## src/rtl/video_pkg.sv

```systemverilog
// Shared types for the video fade path.
// Rate width and fade FSM state encoding.
package video_pkg;

  localparam int RATE_W = 8;

  typedef enum logic [1:0] {
    IDLE  = 2'd0,
    ARMED = 2'd1,
    RUN   = 2'd2
  } state_e;

endpackage

```

## src/rtl/video_fade_step.sv

```systemverilog
// Saturating rate stepper: moves rate toward target by step.
// Never overshoots; lands exactly on target.
module video_fade_step
  import video_pkg::*;
(
  input  logic [RATE_W-1:0] rate_i,
  input  logic [RATE_W-1:0] target_i,
  input  logic [RATE_W-1:0] step_i,
  input  logic              dir_i,
  output logic [RATE_W-1:0] next_rate_o,
  output logic              hit_o
);

  logic [RATE_W:0] diff;

  always_comb begin
    if (dir_i)
      diff = {1'b0, target_i} - {1'b0, rate_i};
    else
      diff = {1'b0, rate_i} - {1'b0, target_i};
    if (diff <= {1'b0, step_i})
      next_rate_o = target_i;
    else if (dir_i)
      next_rate_o = rate_i + step_i;
    else
      next_rate_o = rate_i - step_i;
    hit_o = (next_rate_o == target_i);
  end

endmodule

```

## src/rtl/video_fade_ctl.sv

```systemverilog
// Frame-synchronous alpha ramp controller.
// Steps the mixer blend rate toward a target only on vsync.
module video_fade_ctl
  import video_pkg::*;
#(
  parameter int FDIV_W = 8
) (
  input  logic              clk,
  input  logic              reset,
  input  logic              vsync_pulse,
  input  logic              cmd_valid,
  output logic              cmd_ready,
  input  logic [RATE_W-1:0] cmd_target,
  input  logic [RATE_W-1:0] cmd_step,
  input  logic [FDIV_W-1:0] cmd_frames,
  input  logic              abort,
  output logic [RATE_W-1:0] rate,
  output logic              busy,
  output logic              done
);

  state_e state_q, state_d;
  logic [RATE_W-1:0] rate_q, rate_d;
  logic [RATE_W-1:0] tgt_q, tgt_d;
  logic [RATE_W-1:0] step_q, step_d;
  logic [FDIV_W-1:0] frm_q, frm_d;
  logic [FDIV_W-1:0] cnt_q, cnt_d;
  logic              up_q, up_d;
  logic              busy_q, busy_d;
  logic              done_q, done_d;

  logic              accept;
  logic              tick;
  logic [RATE_W-1:0] nxt_rate;
  logic              hit;

  video_fade_step u_step (
    .rate_i      (rate_q),
    .target_i    (tgt_q),
    .step_i      (step_q),
    .dir_i       (up_q),
    .next_rate_o (nxt_rate),
    .hit_o       (hit)
  );

  // abort masks the handshake so a coincident command is refused
  assign cmd_ready = (state_q == IDLE) && !abort;
  assign accept    = cmd_valid && cmd_ready;
  assign tick      = (cnt_q == FDIV_W'(1));

  assign rate = rate_q;
  assign busy = busy_q;
  assign done = done_q;

  always_ff @(posedge clk) begin
    if (reset) begin
      state_q <= IDLE;
      rate_q  <= '0;
      tgt_q   <= '0;
      step_q  <= '0;
      frm_q   <= '0;
      cnt_q   <= '0;
      up_q    <= 1'b0;
      busy_q  <= 1'b0;
      done_q  <= 1'b0;
    end else begin
      state_q <= state_d;
      rate_q  <= rate_d;
      tgt_q   <= tgt_d;
      step_q  <= step_d;
      frm_q   <= frm_d;
      cnt_q   <= cnt_d;
      up_q    <= up_d;
      busy_q  <= busy_d;
      done_q  <= done_d;
    end
  end

  always_comb begin
    state_d = state_q;
    unique case (state_q)
      IDLE: begin
        if (accept && (cmd_target != rate_q))
          state_d = ARMED;
      end
      ARMED: begin
        if (abort)
          state_d = IDLE;
        else if (vsync_pulse)
          state_d = RUN;
      end
      RUN: begin
        if (abort)
          state_d = IDLE;
        else if (vsync_pulse && tick && hit)
          state_d = IDLE;
      end
      default: state_d = IDLE;
    endcase
  end

  always_comb begin
    rate_d = rate_q;
    tgt_d  = tgt_q;
    step_d = step_q;
    frm_d  = frm_q;
    cnt_d  = cnt_q;
    up_d   = up_q;
    busy_d = busy_q;
    done_d = 1'b0;
    unique case (state_q)
      IDLE: begin
        if (accept) begin
          tgt_d  = cmd_target;
          step_d = (cmd_step == '0) ? RATE_W'(1) : cmd_step;
          frm_d  = (cmd_frames == '0) ? FDIV_W'(1) : cmd_frames;
          up_d   = (cmd_target > rate_q);
          if (cmd_target == rate_q)
            done_d = 1'b1;
          else
            busy_d = 1'b1;
        end
      end
      ARMED: begin
        if (abort)
          busy_d = 1'b0;
        else if (vsync_pulse)
          cnt_d = frm_q;
      end
      RUN: begin
        if (abort) begin
          busy_d = 1'b0;
        end else if (vsync_pulse) begin
          if (tick) begin
            cnt_d  = frm_q;
            rate_d = nxt_rate;
            if (hit) begin
              done_d = 1'b1;
              busy_d = 1'b0;
            end
          end else begin
            cnt_d = cnt_q - FDIV_W'(1);
          end
        end
      end
      default: busy_d = 1'b0;
    endcase
  end

endmodule

```

## config.mk

```make
export PLATFORM = ihp-sg13g2
export DESIGN_NAME = video_fade_ctl
export DESIGN_NICKNAME = d
export VERILOG_FILES = /design/src/rtl/video_pkg.sv /design/src/rtl/video_fade_step.sv /design/src/rtl/video_fade_ctl.sv
export SDC_FILE = /design/constraint.sdc
export NUM_CORES = 1
export LEC_CHECK = 0
export ABC_CLOCK_PERIOD_IN_PS = 2730
export BUFFER_PORTS_ARGS = -buffer_cell sg13g2_buf_2
export CORE_MARGIN = 20
export CORE_UTILIZATION = 60
export DETAILED_ROUTE_END_ITERATION = 7
export PLACE_DENSITY = 0.87
export SLEW_MARGIN = 5
export SYNTH_ARGS = -nofsm -noshare
export SYNTH_HDL_FRONTEND = slang
export SYNTH_HIERARCHICAL = 1
export SYNTH_SLANG_ARGS = --single-unit
```

## constraint.sdc

```tcl
create_clock -name clk -period 2.73 [get_ports clk]
set_input_delay 0.546 -clock clk [delete_from_list [all_inputs] [get_ports clk]]
set_output_delay 0.546 -clock clk [all_outputs]
set_load 0.1 [all_outputs]
```

==> flow_metrics.tcl, run 1 <==
set metrics [dict create \
    outcome "completed" \
    cts_tree "built" \
    clock-sinks 45 \
    leakage_nw 246 \
    postSynthRegisterBits 45 \
    yosysTopAreaCellShare_pct 30.6 \
    cellPowerDensity_nw_per_um2 193 \
    grt_overflow 0 \
    core_area_sq_um 11500 \
    hold-worst-slack_ps 311 \
    drv_fanout 0 \
    route.vias.total 4153 \
    worst_pin_slew_ps 287 \
    postPlaceCellArea_sq_um 7860 \
    ys_types 37 \
    cp_max_fo 8 \
    grt_busiest_layer "Metal2" \
    slew_violations 0 \
    drive_gt1_share_pct 9.79 \
    fmax_mhz 388 \
    gp_congestion 0.551 \
    post_cts_resized 0 \
    critPathArrivalTime_ps 2690 \
    io-pin-count 40 \
    start_util_pct 62.5 \
    crit_path_start_kind "flip-flop" \
    avgViaCountPerCell 6.35 \
    clock_tree.root_cell "buf_4" \
    crit_chain "nor4_2 > a21oi_2 > xor2_1 > buf_1 > buf_1 > nor4_1 > nor3_1 > and4_2 > mux2_1 > a221oi_1 > o21ai_1 > nand3_1 > or2_1 > nand3_1 > a22oi_1" \
    dieArea_sq_um 22400 \
    route.detailed.drc 0 \
    use_metal4_pct 0.210 \
    final_common_cell "nand2_1" \
    diodes 0 \
    syn_to_final_growth_pct 11.7 \
    synth_area_sq_um 7210 \
    crit_path_end_kind "flip-flop" \
    grt_pass1_wl_microns 24000 \
    setup_violations 0 \
    slowest_delay_ps 250 \
    synth.largest_area_cell "dfrbpq_1" \
    postCtsSetupRepairBufs 0 \
    slew-limit-headroom_pct 88.6 \
    wl_microns 15100 \
    metal2_usage_pct 24.6 \
    clock_latency_ps 230 \
    slowest_stage "dfrbpq_1" \
    critPathKind "flip-flop to flip-flop" \
    syn_avg_cell_area_sq_um 13.4 \
    period_minus_slack_ps 2580 \
    ir_worst_vdd_v 0.00307 \
    drtIter0Drc 441 \
    die_height_microns 150 \
    clkTransAtPathRegs_ps 50 \
    grt_util_all_layers_pct 9.26 \
    design_area_sq_um 8050 \
    grt_pass1_vias 3987 \
    fin_util_pct 69.8 \
    hpwl_microns 12200 \
    yosys_warnings 4 \
    yosys-top-cells-area "dfrbpq_1 (31%), nand2_1 (6.7%), a21oi_1 (6.4%)" \
    grt_start_max_net_pins 9 \
    hold_violations 0 \
    ys_seq_area_share_pct 30.6 \
    skew_ps 9.97 \
    cts_max_level 3 \
    portBuffers 39 \
    clockBufferDepth 2 \
    wl_per_cell_microns 23.1 \
    critPathRequiredTime_ps 2840 \
    tap_cells 0 \
    metal3_usage_pct 13.6 \
    first_pass_iters 5 \
    postSynthCellCount 537 \
    rsz0062_at_grt "false" \
    post-route-period-util_pct 94.4 \
    rows 28 \
    fin_nets 682 \
    final_cell_mix "nand2_1 (67), a21oi_1 (51), buf_1 (46), dfrbpq_1 (45), tiehi (45)" \
    ant_nets 0 \
    antenna_found_initial 0 \
    chipWidth_microns 150 \
    cts_buffers 9 \
    maxCapViolCount 0 \
    cts_hold_buf 0 \
    hold_path.class "flip-flop to flip-flop" \
    fin_tns_setup_ps 0 \
]
layout make-up:
cell class	count	area (sq um)
multi-input combinational	442	4530
fill	611	3480
sequential	45	2200
timing repair buffer	87	711
tie	45	327
clock buffer	9	131
inverter	23	127
clock inverter	3	16.3
report_power, final:
group	internal, W	switching [W]	total (W)
registers	0.000915	0.0000171	0.000933
logic	0.000145	0.000202	0.000347
clock network	0.000125	0.000153	0.000277
total	0.00119	0.000371	0.00156
Yosys cell counts:
library cell and number:
tiehi 1, nand2_1 67, nor2_2 1, a21o_1 3
a21oi_2 6, xor2_1 14, mux2_1 21, or4_1 5
nor3_1 18, nor2_1 28, buf_16 2, buf_8 2
nor4_1 7, and2_1 16, nor4_2 1, or3_1 4
nor2b_1 22, inv_2 1, nor3_2 2, nor2b_2 2
buf_4 3, nand2b_1 24, nand4_1 11, a221oi_1 11
and3_1 3, and4_2 1, a21oi_1 51, xnor2_1 27
nand3_1 29, a22oi_1 15, nand3b_1 6, dfrbpq_1 45
or2_1 5, inv_1 22, buf_1 10, o21ai_1 42
buf_2 9
worst max-delay path: cells and delay by family (launching register included):
kind	cells	cell delay [ps]
AND/OR/NAND/NOR	7	950
AO/OA/AOI/OAI	4	520
buffers and inverters	2	400
flip-flops	1	250
multiplexers	1	180
XOR/XNOR	1	170
stage by stage:
stage / std cells / worst slack [ps] / total power (W)
floorplan: 581 / 368 / 0.00121
global placement: 638 / 301 / 0.00127
detailed placement: 638 / 184 / 0.00128
CTS: 650 / 176 / 0.00156
global route: 654 / 6.25 / 0.00162
finish: 654 / 153 / 0.00156
path summary, 6_finish.rpt:
path / startpoint / endpoint / slack (ps) / cells after the start
setup / recovery: step_q[3]$_SDFFE_PP0P_ / busy$_SDFFE_PP0P_ / 150 / 15
hold / removal: frm_q[3]$_SDFFE_PP0P_ / frm_q[3]$_SDFFE_PP0P_ / 310 / 2
setup reg to reg: step_q[3]$_SDFFE_PP0P_ / busy$_SDFFE_PP0P_ / 150 / 15
hold reg to reg: frm_q[3]$_SDFFE_PP0P_ / frm_q[3]$_SDFFE_PP0P_ / 310 / 2
registers in the layout, summed over array words and instances (netlist names):
register / count
up_q: 1
rate: 8
frm_q: 8
state_q: 2
step_q: 8
cnt_q: 8
done: 1
tgt_q: 8
busy: 1
kinds of logic (layout without fill, tap and decap cells):
family | count (synthesis) | in the layout | share of synthesized area, %
muxes | 21 | 21 | 5.29
AOI/OAI and AO/OA | 128 | 128 | 17.9
buffers and inverters | 49 | 122 | 6.42
DFF | 45 | 45 | 30.6
xor gates and xnor gates | 41 | 41 | 8.26
other | 1 | 45 | 0.101
and+or+nand+nor | 252 | 252 | 31.4
per-layer routing:
layer,wire length (microns),share of wire (%),up-vias
Metal5,0,0,-
Metal4,1070,7.1,0
Metal3,6300,42,215
Metal2,7750,51,1834
Metal1,-,-,2104
Note: power is estimated with default switching activity, not from simulation.
==> run 2, diff against run 1 <==
--- a/config.mk
+++ b/config.mk
@@ -5,12 +5,14 @@
 export SDC_FILE = /design/constraint.sdc
 export NUM_CORES = 1
 export LEC_CHECK = 0
+export ABC_AREA = 1
 export ABC_CLOCK_PERIOD_IN_PS = 2730
 export BUFFER_PORTS_ARGS = -buffer_cell sg13g2_buf_2
 export CORE_MARGIN = 20
 export CORE_UTILIZATION = 60
+export CTS_CLUSTER_DIAMETER = 100
 export DETAILED_ROUTE_END_ITERATION = 7
-export PLACE_DENSITY = 0.87
+export PLACE_DENSITY = 0.88
 export SLEW_MARGIN = 5
 export SYNTH_ARGS = -nofsm -noshare
 export SYNTH_HDL_FRONTEND = slang
==> flow_metrics.tcl, run 2 <==
set metrics [dict create \
    antenna_found_initial 0 \
    fmax_mhz 421 \
    crit_path_start_kind "flip-flop" \
    die_height_microns 145 \
    period_minus_slack_ps 2370 \
    fin_util_pct 69.5 \
    post-route-period-util_pct 86.9 \
    yosys-top-cells-area "dfrbpq_1 (33%), nand2_1 (9.3%), a21oi_1 (9.2%)" \
    hold-worst-slack_ps 295 \
    cts_tree "built" \
    top_layer "Metal4" \
    drtIter0Drc 259 \
    cts_max_level 3 \
    postSynthCellCount 554 \
    rows 27 \
    ys_types 31 \
    drv_fanout 0 \
    hold_path.class "flip-flop to flip-flop" \
    syn_avg_cell_area_sq_um 12.0 \
    whs_path_depth 2 \
    skew_ps 7.02 \
    ir_worst_vdd_v 0.00442 \
    dieArea_sq_um 21100 \
    avgViaCountPerCell 5.72 \
    grt_start_max_net_pins 9 \
    drive_gt1_share_pct 17.9 \
    worst_pin_slew_ps 402 \
    portBuffers 39 \
    slew-limit-headroom_pct 84.0 \
    route.detailed.drc 0 \
    critPathKind "flip-flop to flip-flop" \
    reg2reg_to "state_q[1]$_SDFFE_PP0P_" \
    rsz0062_at_grt "false" \
    grt_overflow 0 \
    hold_violations 0 \
    clock_tree.root_cell "buf_4" \
    maxCapViolCount 0 \
    diodes 0 \
    cts_buffers 9 \
    final_cell_mix "nand2_1 (85), inv_1 (73), a21oi_1 (67), o21ai_1 (61), nor2_1 (59)" \
    critPathRequiredTime_ps 2850 \
    worstHoldStart "frm_q[2]$_SDFFE_PP0P_" \
    postSynthRegisterBits 45 \
    crit_path_end_kind "flip-flop" \
    chipWidth_microns 145 \
    worstReg2RegStart "up_q$_SDFFE_PP0P_" \
    setup_violations 0 \
    ant_nets 0 \
    clock-sinks 45 \
    yosys_warnings 4 \
    leakage_nw 234 \
    wl_metal4_microns 742 \
    clockBufferDepth 2 \
    first_pass_iters 4 \
    ys_seq_area_share_pct 33.2 \
    grt_pass1_vias 3560 \
    fin_tns_setup_ps 0 \
    final_common_cell "nand2_1" \
    holdPathEnd "frm_q[2]$_SDFFE_PP0P_" \
    synth_most_common_cell "nand2_1" \
    clock_latency_ps 230 \
    critPathArrivalTime_ps 2490 \
    metal3WireLength_microns 5350 \
    cp_max_fo 7 \
    outcome "completed" \
    gp_congestion 0.517 \
    hpwl_microns 11000 \
    wl_microns 13300 \
    io-pin-count 40 \
    slew_violations 0 \
    yosysTopAreaCellShare_pct 33.2 \
    timing.critical_path.from "up_q$_SDFFE_PP0P_" \
    postCtsSetupRepairBufs 0 \
    wl_per_cell_microns 20.4 \
    core_area_sq_um 10700 \
    ff2ff_setup_slack_ps 360 \
    cts_hold_buf 0 \
    syn_to_final_growth_pct 11.9 \
    grt_util_all_layers_pct 8.63 \
    route.vias.total 3745 \
    start_util_pct 62.1 \
    synth_common_cells "nand2_1 (85), inv_1 (70), a21oi_1 (67)" \
    reg2regPathDepth 21 \
    synth.largest_area_cell "dfrbpq_1" \
    yosys_most_used_dff "dfrbpq_1" \
    total_power_w 0.00180 \
    tap_cells 0 \
    post_cts_resized 0 \
    grt_pass1_wl_microns 21400 \
    clkTransAtPathRegs_ps 50 \
    synth_area_sq_um 6630 \
    cellPowerDensity_nw_per_um2 242 \
    wl_metal2_microns 7240 \
    fin_nets 683 \
]
run 2: cells by family after synthesis:
family	count (synthesis)	share of synthesized area, %
buffers and inverters	102	10.7
flip-flops	45	33.2
other	1	0.109
AO/OA/AOI/OAI	139	19.8
XOR/XNOR	24	5.25
AND/OR/NAND/NOR	243	30.9
run 2: stage by stage:
| step | instance area, sq um | cells | worst slack, ps |
|---|---|---|---|
| 2_1_floorplan | 6950 | 598 | 564 |
| 3_3_place_gp | 7280 | 643 | 616 |
| 3_5_place_dp | 7280 | 643 | 439 |
| 4_1_cts | 7420 | 655 | 410 |
| 5_1_grt | 7420 | 655 | 169 |
| 6_report | 7420 | 655 | 357 |
run 2: layout make-up:
| class | instances | area, sq um |
|---|---|---|
| inverter | 87 | 526 |
| tie | 45 | 327 |
| multi-input combinational | 406 | 3710 |
| clock buffer | 9 | 131 |
| fill | 573 | 3260 |
| sequential | 45 | 2200 |
| clock inverter | 3 | 16.3 |
| timing repair buffer | 60 | 506 |
run 2: worst max-delay path by stage:
stage,end,slack (ps),depth (start not counted)
2_1_floorplan,state_q[1]$_SDFFE_PP0P_,560,22
3_3_place_gp,state_q[1]$_SDFFE_PP0P_,620,21
3_5_place_dp,state_q[1]$_SDFFE_PP0P_,440,21
4_1_cts,busy$_SDFFE_PP0P_,410,20
5_1_grt,state_q[1]$_SDFFE_PP0P_,170,20
6_report,state_q[1]$_SDFFE_PP0P_,360,21
run 2: power breakdown:
group	switching, W	internal, W
logic	0.000337	0.000188
registers	0.0000351	0.000956
clock network	0.000157	0.000125
run 2: per-layer routing:
layer	up-vias	global-route usage, %
Metal1	1965	-
Metal2	1637	23.9
Metal3	143	12.0
Metal4	0	0.0656
Metal5	-	0
run 2: critical path: stages, from the launching register on:
cell and delay [ps]:
dfrbpq_1 250, buf_1 190, buf_1 150, nand2_1 120, nand3_1 100, nand2_1 90, nand2_1 60, nand2_1 80
nand2_1 40, nand3_1 60, nor3_1 130, nand3_1 100, nor2_1 100, nand3_1 100, nor3_2 100, nand2_2 70
a21oi_2 70, nand3_1 150, a21oi_1 110, nand2_1 90, nand2_1 50, nor2_1 40
